$ cat src/rtl/cpu_pkg.sv
// Shared CPU front-end definitions: datapath width, reset vector, NOP encoding
// and the fetch FSM state encoding.
package cpu_pkg;

   localparam int          XLEN     = 32;
   localparam logic [31:0] RESET_PC = 32'h0000_0000;
   localparam logic [31:0] NOP      = 32'h0000_0013;

   typedef logic [0:0] fetch_state_t;
   localparam fetch_state_t FETCH = 1'b0;
   localparam fetch_state_t DRAIN = 1'b1;

endpackage

$ cat src/rtl/fetch_queue.sv
// Small synchronous FIFO with flush and occupancy count; the head entry is
// visible combinationally on rdata.
module fetch_queue #(
   parameter int WIDTH = 32,
   parameter int DEPTH = 4
)(
   input  logic                   clk,
   input  logic                   rst_n,
   input  logic                   flush,
   input  logic                   push,
   input  logic [WIDTH-1:0]       wdata,
   input  logic                   pop,
   output logic [WIDTH-1:0]       rdata,
   output logic [$clog2(DEPTH):0] count
);

   localparam int AW = $clog2(DEPTH);
   localparam logic [AW:0] FULL_COUNT = (AW+1)'(DEPTH);

   logic [WIDTH-1:0] mem [DEPTH];
   logic [AW-1:0]    wr_ptr;
   logic [AW-1:0]    rd_ptr;

   assign rdata = mem[rd_ptr];

   // Storage carries no reset; only pointers and count define what is valid.
   always_ff @(posedge clk) begin
      if (push) begin
         mem[wr_ptr] <= wdata;
      end
   end

   always_ff @(posedge clk) begin
      if (!rst_n || flush) begin
         wr_ptr <= '0;
         rd_ptr <= '0;
         count  <= '0;
      end else begin
         if (push) begin
            wr_ptr <= wr_ptr + AW'(1);
         end
         if (pop) begin
            rd_ptr <= rd_ptr + AW'(1);
         end
         count <= count + (AW+1)'(push) - (AW+1)'(pop);
      end
   end

   // Callers size their traffic so these can never fire.
   always_ff @(posedge clk) begin
      if (rst_n && !flush) begin
         assert (!(push && !pop && count == FULL_COUNT));
         assert (!(pop && count == '0));
      end
   end

endmodule

$ cat src/rtl/fetch_unit.sv
// Instruction fetch stage: owns the PC, issues credit-limited in-order reads to
// RAM, queues returned words for decode and flushes on branch/jump redirect.
module fetch_unit #(
   parameter int              XLEN     = cpu_pkg::XLEN,
   parameter logic [XLEN-1:0] RESET_PC = cpu_pkg::RESET_PC,
   parameter int              QDEPTH   = 4
)(
   input  logic            clk,
   input  logic            rst_n,
   output logic            mem_req_valid,
   input  logic            mem_req_ready,
   output logic [XLEN-1:0] mem_req_addr,
   input  logic            mem_rsp_valid,
   input  logic [XLEN-1:0] mem_rsp_data,
   input  logic            redirect_valid,
   input  logic [XLEN-1:0] redirect_pc,
   output logic            inst_valid,
   input  logic            inst_ready,
   output logic [XLEN-1:0] inst_data,
   output logic [XLEN-1:0] inst_pc
);

   import cpu_pkg::*;

   localparam int          CW      = $clog2(QDEPTH) + 1;
   localparam logic [CW:0] CREDITS = (CW+1)'(QDEPTH);

   logic [XLEN-1:0]   pc;
   logic [CW-1:0]     outstanding;
   logic [CW-1:0]     drop;
   logic [CW-1:0]     out_next;
   logic [CW-1:0]     drop_dec;
   logic [CW-1:0]     q_count;
   logic [CW-1:0]     pcq_count;
   logic [CW:0]       credit_used;
   fetch_state_t      state;
   logic              run;
   logic              accept;
   logic              rsp_live;
   logic              pop;
   logic [XLEN-1:0]   pcq_head;
   logic [2*XLEN-1:0] q_rdata;
   logic              unused_redirect_lsbs;

   assign unused_redirect_lsbs = ^redirect_pc[1:0];

   // Every read in flight owns a queue slot, so the queue can never overflow.
   assign credit_used   = {1'b0, outstanding} + {1'b0, q_count};
   assign mem_req_valid = run && (state == FETCH) && (credit_used < CREDITS);
   assign mem_req_addr  = pc;
   assign accept        = mem_req_valid && mem_req_ready;

   assign rsp_live = mem_rsp_valid && (drop == '0) && !redirect_valid;
   assign pop      = inst_valid && inst_ready && !redirect_valid;
   assign out_next = outstanding + CW'(accept) - CW'(mem_rsp_valid);
   assign drop_dec = (mem_rsp_valid && drop != '0) ? drop - CW'(1) : drop;

   assign inst_valid = (q_count != '0);
   assign inst_data  = inst_valid ? q_rdata[2*XLEN-1:XLEN] : '0;
   assign inst_pc    = inst_valid ? q_rdata[XLEN-1:0]      : '0;

   // A redirect turns everything still in flight into reads to be discarded.
   always_ff @(posedge clk) begin
      if (!rst_n) begin
         pc          <= RESET_PC;
         state       <= FETCH;
         outstanding <= '0;
         drop        <= '0;
         run         <= 1'b0;
      end else begin
         run         <= 1'b1;
         outstanding <= out_next;
         if (redirect_valid) begin
            pc    <= {redirect_pc[XLEN-1:2], 2'b00};
            drop  <= out_next;
            state <= (out_next == '0) ? FETCH : DRAIN;
         end else begin
            if (accept) begin
               pc <= pc + XLEN'(4);
            end
            drop <= drop_dec;
            if (state == DRAIN && drop_dec == '0) begin
               state <= FETCH;
            end
         end
      end
   end

   fetch_queue #(
      .WIDTH (2*XLEN),
      .DEPTH (QDEPTH)
   ) u_inst_queue (
      .clk   (clk),
      .rst_n (rst_n),
      .flush (redirect_valid),
      .push  (rsp_live),
      .wdata ({mem_rsp_data, pcq_head}),
      .pop   (pop),
      .rdata (q_rdata),
      .count (q_count)
   );

   // Remembers the address of each live read so its response can be tagged.
   fetch_queue #(
      .WIDTH (XLEN),
      .DEPTH (QDEPTH)
   ) u_pc_fifo (
      .clk   (clk),
      .rst_n (rst_n),
      .flush (redirect_valid),
      .push  (accept && !redirect_valid),
      .wdata (pc),
      .pop   (rsp_live),
      .rdata (pcq_head),
      .count (pcq_count)
   );

   always_ff @(posedge clk) begin
      if (rst_n) begin
         assert (drop != '0 || pcq_count == outstanding);
      end
   end

endmodule

$ cat config.mk
export PLATFORM = asap7
export DESIGN_NAME = fetch_unit
export DESIGN_NICKNAME = d
export VERILOG_FILES = /design/src/rtl/cpu_pkg.sv /design/src/rtl/fetch_queue.sv /design/src/rtl/fetch_unit.sv
export SDC_FILE = /design/constraint.sdc
export NUM_CORES = 1
export LEC_CHECK = 0
export BUFFER_PORTS_ARGS = -buffer_cell BUFx4_ASAP7_75t_R
export CORE_MARGIN = 1
export CORE_UTILIZATION = 45
export CORNER = TC
export CTS_CLUSTER_DIAMETER = 15
export DETAILED_ROUTE_END_ITERATION = 16
export GPL_ROUTABILITY_DRIVEN = 0
export HOLD_SLACK_MARGIN = 3.0
export PLACE_DENSITY = 0.7
export SYNTH_ARGS = -nofsm -noshare
export SYNTH_HDL_FRONTEND = slang
export SYNTH_HIERARCHICAL = 1
export SYNTH_MINIMUM_KEEP_SIZE = 0
export SYNTH_SLANG_ARGS = --single-unit
$ cat constraint.sdc
# times in ps, capacitances in fF
create_clock -name clk -period 1095 [get_ports clk]
set_input_delay 109.5 -clock clk [delete_from_list [all_inputs] [get_ports clk]]
set_output_delay 109.5 -clock clk [all_outputs]
set_load 0.5 [all_outputs]
Word-level counts from Yosys, hierarchy flattened --
Memories as Yosys holds them, arrays and structs flattened. A register that Yosys moved wholly into a read port is not among the register bits. Index checks and enable logic that the tools add are counted.
Word-level totals: bits in registers 51, bits in writable memories 384, bits of input ports 70, output and inout port bits 98, memories 2
Memories:
- u_inst_queue.mem | words 4, bits a word 64, rd ports 1, clocked after Yosys merged registers in 1, wr ports 1, RTL line fetch_queue.sv:20 | logic [WIDTH-1:0] mem [DEPTH];
- u_pc_fifo.mem | words 4, bits a word 32, rd ports 1, clocked after Yosys merged registers in 1, wr ports 1, RTL line fetch_queue.sv:20
Operators by class: $add $sub $neg 11, magnitude comparators 1, muxes and demuxes 18, bitwise gates (word level) 2, reduce and logical (&&, ||, !) cells 21
Operators by type and width (count):
- 2-to-1 mux 32 bit | 4
- adder 32 x 3 -> 32 bit (second input constant) | 1
- logical AND 1 bit | 10
- logical NOT 3 bit | 3
- adder 2 x 1 -> 2 bit (second input constant) | 4
- 2-to-1 mux 1 bit | 8
- 2-to-1 mux 2 bit | 4
- adder 3 x 1 -> 3 bit | 2
- 2-to-1 mux 3 bit | 2
- nonzero test 3 bit | 2
- subtractor 3 x 1 -> 3 bit | 2
- adder 3 x 3 -> 4 bit | 1
- less-than comparator 4 x 3 -> 1 bit (second input constant) | 1
- nonzero test 2 bit | 2
- subtractor 3 x 1 -> 3 bit (second input constant) | 1
- logical NOT 1 bit | 2
- NOT 1 bit | 2
- OR reduction 2 bit | 1
- logical OR 1 bit | 1

Longest topological paths before layout --
Gate-level depths: netlist of the first run.
depth after elaboration 9, mapped depth 12, gate-level depth less buffers 11

Modules after synthesis --
The synthesis of the first run kept the hierarchy.
By module, submodules not included:
- fetch_queue (u_inst_queue) | times used 1, cells an instance 1459, area each 182.556 µm²
- fetch_queue (u_pc_fifo) | times used 1, cells an instance 749, area each 93.283 µm²
- fetch_unit | times used 1, cells an instance 363, area each 41.553 µm²

Least setup slack after synthesis of the first run --
No wires, ideal clock.
path type in2reg, from input redirect_valid, to register u_inst_queue.count[2], data arrival time 403.8 ps, data required time 1078.3 ps, setup slack 674.5 ps, stages on the path 11, buffers on the path 3, cell sequence INVx1 AND3x1 AND3x1 BUFx6f BUFx3 BUFx3 AND2x2 FAx1 XNOR2x2 XNOR2x2 AND2x2
Between the ends: longest elaborated chain between the ends 4, elaborated cells on any way between the ends 6, classes of those cells 2 x add/sub; 4 x reduce/logical
RTL lines:
- start: declaration | RTL line fetch_unit.sv:15 | input logic redirect_valid,
- logical NOT 1 bit
- logical AND 1 bit | RTL line fetch_unit.sv:53 | assign rsp_live = mem_rsp_valid && (drop == '0) && !redirect_valid;
- net rsp_live | RTL line fetch_unit.sv:39 | logic rsp_live;
- adder 3 x 1 -> 3 bit | RTL line fetch_queue.sv:45 | count <= count + (AW+1)'(push) - (AW+1)'(pop);
- subtractor 3 x 1 -> 3 bit | RTL line fetch_queue.sv:45
- end signal: assignment | RTL line fetch_queue.sv:45
- end: declaration | RTL line fetch_queue.sv:14 | output logic [$clog2(DEPTH):0] count
The timed path passes the listed nets, and every way through them passes these cells. A chain may end at the register's enable or synchronous reset.

==> summary.txt, run 1 <==
Status
  – Status: completed

Clocking
  – Post-CTS Hold Fix Bufs: 0
  – Post-cts gate resize count: 0
  – Clk Latency, worst-skew pair: 97 ps
  – H-tree depth: 1
  – CTS tree: done
  – Post-CTS Setup Repair Bufs: 0
  – # clock sinks: 437
  – Total CTS buffers: 25
  – Clock slew at reported path FFs: 17 ps
  – Max clock buf depth: 3
  – Root buffer cell: BUFx8

STA
  – Final setup vio count: 0
  – Min Hold Slack: 43.5 ps
  – Actual slew at the worst max-slew pin: 283 ps
  – Peak Freq: 1.53 GHz
  – Hold Vio Cnt, Final: 0
  – Slew HR: 0.115
  – Unrepaired setup endpoints after global routing: false
  – Clock skew: 11.4 ps
  – Max-slew violations: 0
  – TNS Setup: 0 ps
  – Fin crit share: 0.595
  – Setup ws final: 443 ps
  – Minimum clock period: 652 ps

Worst setup path
  – Critical path's slowest cell: DFFHQNx3
  – Crit path arrival time: 542 ps
  – WP buf/inv: 2
  – CP Cell Sequence: BUFx3, NAND2x1, OA211x2, AO21x1, AND2x2, BUFx4
  – CP startpoint kind: flip-flop
  – Critical Path RT: 986 ps
  – Type of the worst setup path: reg2out
  – Max stage delay on crit path: 134 ps
  – Setup crit end kind: primary output
  – Worst-path fanout max: 66
  – CP delay by family, top: buffers and inverters

Die
  – Core area: 692 um2
  – Die ar.: 810 um2
  – Effective utilization at floorplan: 0.456
  – Io pins: 168
  – Die Y: 28.5 um
  – FP Rows: 97
  – Die extent in x: 28.5 um

Layout
  – Most frequent cells in the layout: DFFHQNx1 (431), INVx1 (339), OA21x2 (300), AO21x1 (241), NAND2x1 (199)
  – Nets: 2630
  – Most common cell after layout, fill and taps aside: DFFHQNx1
  – Ant. Diodes: 0
  – Area grow syn2layout: 5.15%
  – Finished Core Util: 0.479
  – Share of layout cells above drive strength 1: 0.333
  – Post-route insts no fill: 2815

GRT
  – Gr usage total: 0.0977
  – Total gr overflow: 0
  – First-pass GRT wire length: 10400 um
  – Largest net degree at the start of global routing: 129
  – Vias in the first global route: 19900

Logic synthesis
  – Gate Count Post-Synth: 2555
  – Ys Warns: 34
  – Mapped cell area: 315 um2
  – Synth Area per Inst: 0.123 um2

Placement
  – Placed Instances: 2774
  – # port buffers: 163
  – Post-DP HPWL: 4000 um
  – DP Worst Slack: 475 ps

Detailed routing
  – Final WL: 6780 um
  – Drt wl/cell: 2.41 um
  – Via count: 21800
  – 1st-pass router iterations: 4
  – Initial DRC Count: 470
  – Antenna Nets Post-Route: 0
  – Drt via density: 7.74
  – Drt drc: 0

Power
  – Net Sw Frac: 0.276
  – Seq pwr share: 0.472
  – PwrDens: 4440 nW/um2
  – Worst vdd ir: 1.93 mV
  – Switch Pwr: 407 uW
  – Comb pwr share: 0.288
  – Clk pwr share: 0.241
  – Internal: 1.07 mW
  – Lkg Pwr: 329 nW

Worst hold path
  – Worst Hold Class: in2reg

Job
  – Max cap viols: 0
[flip-flops by register name, summed over array words and instances, names as in the netlist, named ones only]
register / flops
run: 1
u_inst_queue/count: 3
mem_req_addr: 30
drop: 3
u_inst_queue/wr_ptr: 2
u_pc_fifo/wr_ptr: 2
u_pc_fifo/mem: 128
state: 1
u_inst_queue/mem: 256
u_inst_queue/rd_ptr: 2
outstanding: 3
u_pc_fifo/rd_ptr: 2
[routing by layer]
layer | vias to the layer above | part of all wire | wire (um) | global-route usage
M1 | 8568 | - | - | -
M2 | 11900 | 0.41 | 2780 | 0.242
M3 | 1213 | 0.49 | 3330 | 0.203
M4 | 107 | 0.082 | 559 | 0.0168
M5 | 0 | 0.016 | 111 | 0.0112
M6 | 0 | 0 | 0 | 0
M7 | - | 0 | 0 | 0
[metrics by stage]
stage | power (mW) | instance area, um2
after detailed placement | 1.13 | 321
after global routing | 1.51 | 331
final | 1.47 | 331
after global placement | 1.13 | 321
after floorplan | 1.08 | 315
after CTS | 1.47 | 331
[cell type report]
class	count	area (um2)
Clock buffer	35	9.48
Sequential cell	437	128
Timing Repair Buffer	191	19.2
Inverter	344	15.1
Tap cell	243	7.09
Multi-Input combinational cell	1549	152
Clock inverter	6	0.875
Tie cell	10	0.437
Fill cell	3460	360
[final timing paths]
check,slack (ps),start,cells past startpoint,to
worst max-delay path,443,flip-flop,6,inst_pc[11]
worst min-delay path,44,mem_rsp_data[4],2,u_inst_queue/mem[0][36]$_DFFE_PP_
worst max register to register,540,u_inst_queue/count[1]$_SDFF_PP0_,10,u_pc_fifo/mem[0][2]$_DFFE_PP_
worst min register to register,67,u_pc_fifo/rd_ptr[1]$_SDFFE_PP0P_,2,flip-flop
[power groups by stage]
stage	combinational [mW]	sequential (mW)	clock [mW]
after global routing	0.444	0.698	0.370
final	0.424	0.694	0.354
after global placement	0.416	0.710	0
after floorplan	0.378	0.706	0
after CTS	0.423	0.695	0.357
after detailed placement	0.421	0.712	0
[worst reg2reg max path, stage by stage, from the launching register on]
cell and delay (ps):
DFFHQNx1 68, INVx1 33, INVx1 19, AO211x2 34, AND2x2 24, AND3x1 25
BUFx3 57, AND3x1 113, BUFx3 101, NOR2x1 44, AO21x2 31
Power figures use the tool's default switching activity.
==> run 2: changes to the inputs <==
==> constraint.sdc (replaced) <==
# times in ps, capacitances in fF
create_clock -name clk -period 670 [get_ports clk]
set_input_delay 67 -clock clk [delete_from_list [all_inputs] [get_ports clk]]
set_output_delay 67 -clock clk [all_outputs]
set_load 0.5 [all_outputs]
==> summary.txt, run 2 (synthesis results as in run 1) <==
Detailed routing
  – Via count: 21900
  – 1st-pass router iterations: 4
  – Drt wl/cell: 2.36 um
  – Antenna Nets Post-Route: 0
  – Final WL: 6730 um
  – Drt via density: 7.68
  – Drt drc: 0
  – Initial DRC Count: 557

Power
  – Lkg Pwr: 333 nW
  – PwrDens: 7260 nW/um2
  – Worst vdd ir: 3.54 mV
  – Seq pwr share: 0.468
  – Net Sw Frac: 0.272
  – Internal: 1.77 mW
  – Switch Pwr: 660 uW
  – Comb pwr share: 0.286
  – Clk pwr share: 0.246

STA
  – Peak Freq: 1.94 GHz
  – Max-slew violations: 0
  – Slew HR: 0.153
  – Final setup vio count: 0
  – Clock skew: 11.1 ps
  – Fin crit share: 0.769
  – Hold Vio Cnt, Final: 0
  – Unrepaired setup endpoints after global routing: false
  – Actual slew at the worst max-slew pin: 271 ps
  – Minimum clock period: 515 ps
  – TNS Setup: 0 ps

Layout
  – Share of layout cells above drive strength 1: 0.342
  – Layout fillers: 3434
  – Ant. Diodes: 0
  – Top reg by flops: u_inst_queue/mem
  – Finished Core Util: 0.484
  – Most frequent cells in the layout: DFFHQNx1 (431), INVx1 (339), OA21x2 (300), AO21x1 (241), NAND2x1 (199)
  – Nets: 2663
  – Most common cell after layout, fill and taps aside: DFFHQNx1
  – Max FFs per register: 256
  – Area grow syn2layout: 6.16%

Clocking
  – Total CTS buffers: 24
  – Clock slew at reported path FFs: 18 ps
  – Clk Latency, worst-skew pair: 97 ps
  – CTS tree: done
  – Max clock buf depth: 3
  – H-tree depth: 1
  – # clock sinks: 437
  – Root buffer cell: BUFx8

Die
  – Io pins: 168
  – Die ar.: 810 um2
  – Effective utilization at floorplan: 0.456
  – FP Rows: 97
  – Core area: 692 um2
  – Die Y: 28.5 um
  – Die extent in x: 28.5 um

Worst setup path
  – Max stage delay on crit path: 104 ps
  – CP Cell Sequence: INVx1, AOI211x1, AND2x2, AND3x1, NAND2x2, NOR2x2, OA21x2
  – Critical path's slowest cell: NAND2x2
  – Type of the worst setup path: reg2reg
  – Crit path arrival time: 602 ps
  – Worst-case reg-to-reg path depth: 7
  – Critical Path RT: 756 ps
  – Setup crit end kind: flip-flop
  – Worst-path fanout max: 34
  – CP startpoint kind: flip-flop

GRT
  – Largest net degree at the start of global routing: 109
  – Total gr overflow: 0
  – Vias in the first global route: 20000
  – First-pass GRT wire length: 10400 um
  – Gr usage total: 0.0966

Placement
  – # port buffers: 163
  – Post-DP HPWL: 3990 um

Worst hold path
  – Worst Hold Class: in2reg
  – WHS Path Cells: 3

Job
  – Max cap viols: 0

Status
  – Status: completed
run 2: final timing paths:
| path | end | start | slack, ps |
|---|---|---|---|
| worst max-delay path | u_pc_fifo/mem[2][6]$_DFFE_PP_ | u_inst_queue/count[1]$_SDFF_PP0_ | 155 |
| worst min-delay path | mem_req_addr[9]$_SDFFE_PN0P_ | redirect_pc[9] | 11 |
| worst max register to register | u_pc_fifo/mem[2][6]$_DFFE_PP_ | u_inst_queue/count[1]$_SDFF_PP0_ | 155 |
| worst min register to register | u_inst_queue/mem[2][38]$_DFFE_PP_ | u_inst_queue/mem[2][38]$_DFFE_PP_ | 68 |
run 2: critical path, delay by kind of cell, from the launching register on:
| family | cells | cell delay, ps |
|---|---|---|
| AOI/OAI and AO/OA | 2 | 89 |
| buffers and inverters | 1 | 35 |
| DFF | 1 | 66 |
| and+or+nand+nor | 4 | 297 |
run 2: repair_timing:
item,CTS,global route
setup buffers,0,0
hold buffers,32,1
hold endpoints to repair,32,1
gates resized for setup,0,0
run 2: cell type report:
type	count	area [um2]	area share
tap	243	7.09	0.0212
clock buffer	40	10.4	0.0310
inverter	344	15.1	0.0452
sequential	437	128	0.381
timing repair buffer	225	22.0	0.0659
clock inverter	4	0.335	0.00100
tie	10	0.437	0.00131
multi-input combinational	1549	152	0.453
run 2: per-layer routing:
layer  track usage  vias up  wire length, um
M6               0        0                0
M3           0.200     1219             3250
M5          0.0116        0              116
M1               -     8638                -
M4          0.0203      107              640
M7               0        -                0
M2           0.236    11900             2720
run 2: power by group through the flow:
stage | combinational, mW | sequential (mW) | clock, mW
floorplan | 0.617 | 1.15 | 0
CTS | 0.693 | 1.14 | 0.601
global placement | 0.678 | 1.16 | 0
global route | 0.726 | 1.14 | 0.623
detailed placement | 0.686 | 1.16 | 0
finish | 0.694 | 1.14 | 0.598
run 2: through the flow:
step / std cells / hold slack [ps] / total power [mW] / worst slack (ps) / cell area [um2]
2_1_floorplan: 2564 / 56.4 / 1.77 / 262 / 315
3_3_place_gp: 2775 / 67.1 / 1.84 / 143 / 321
3_5_place_dp: 2775 / 67.2 / 1.85 / 140 / 321
4_1_cts: 2851 / 3.04 / 2.43 / 154 / 334
5_1_grt: 2852 / 3.56 / 2.49 / 127 / 335
6_report: 2852 / 10.8 / 2.43 / 155 / 335
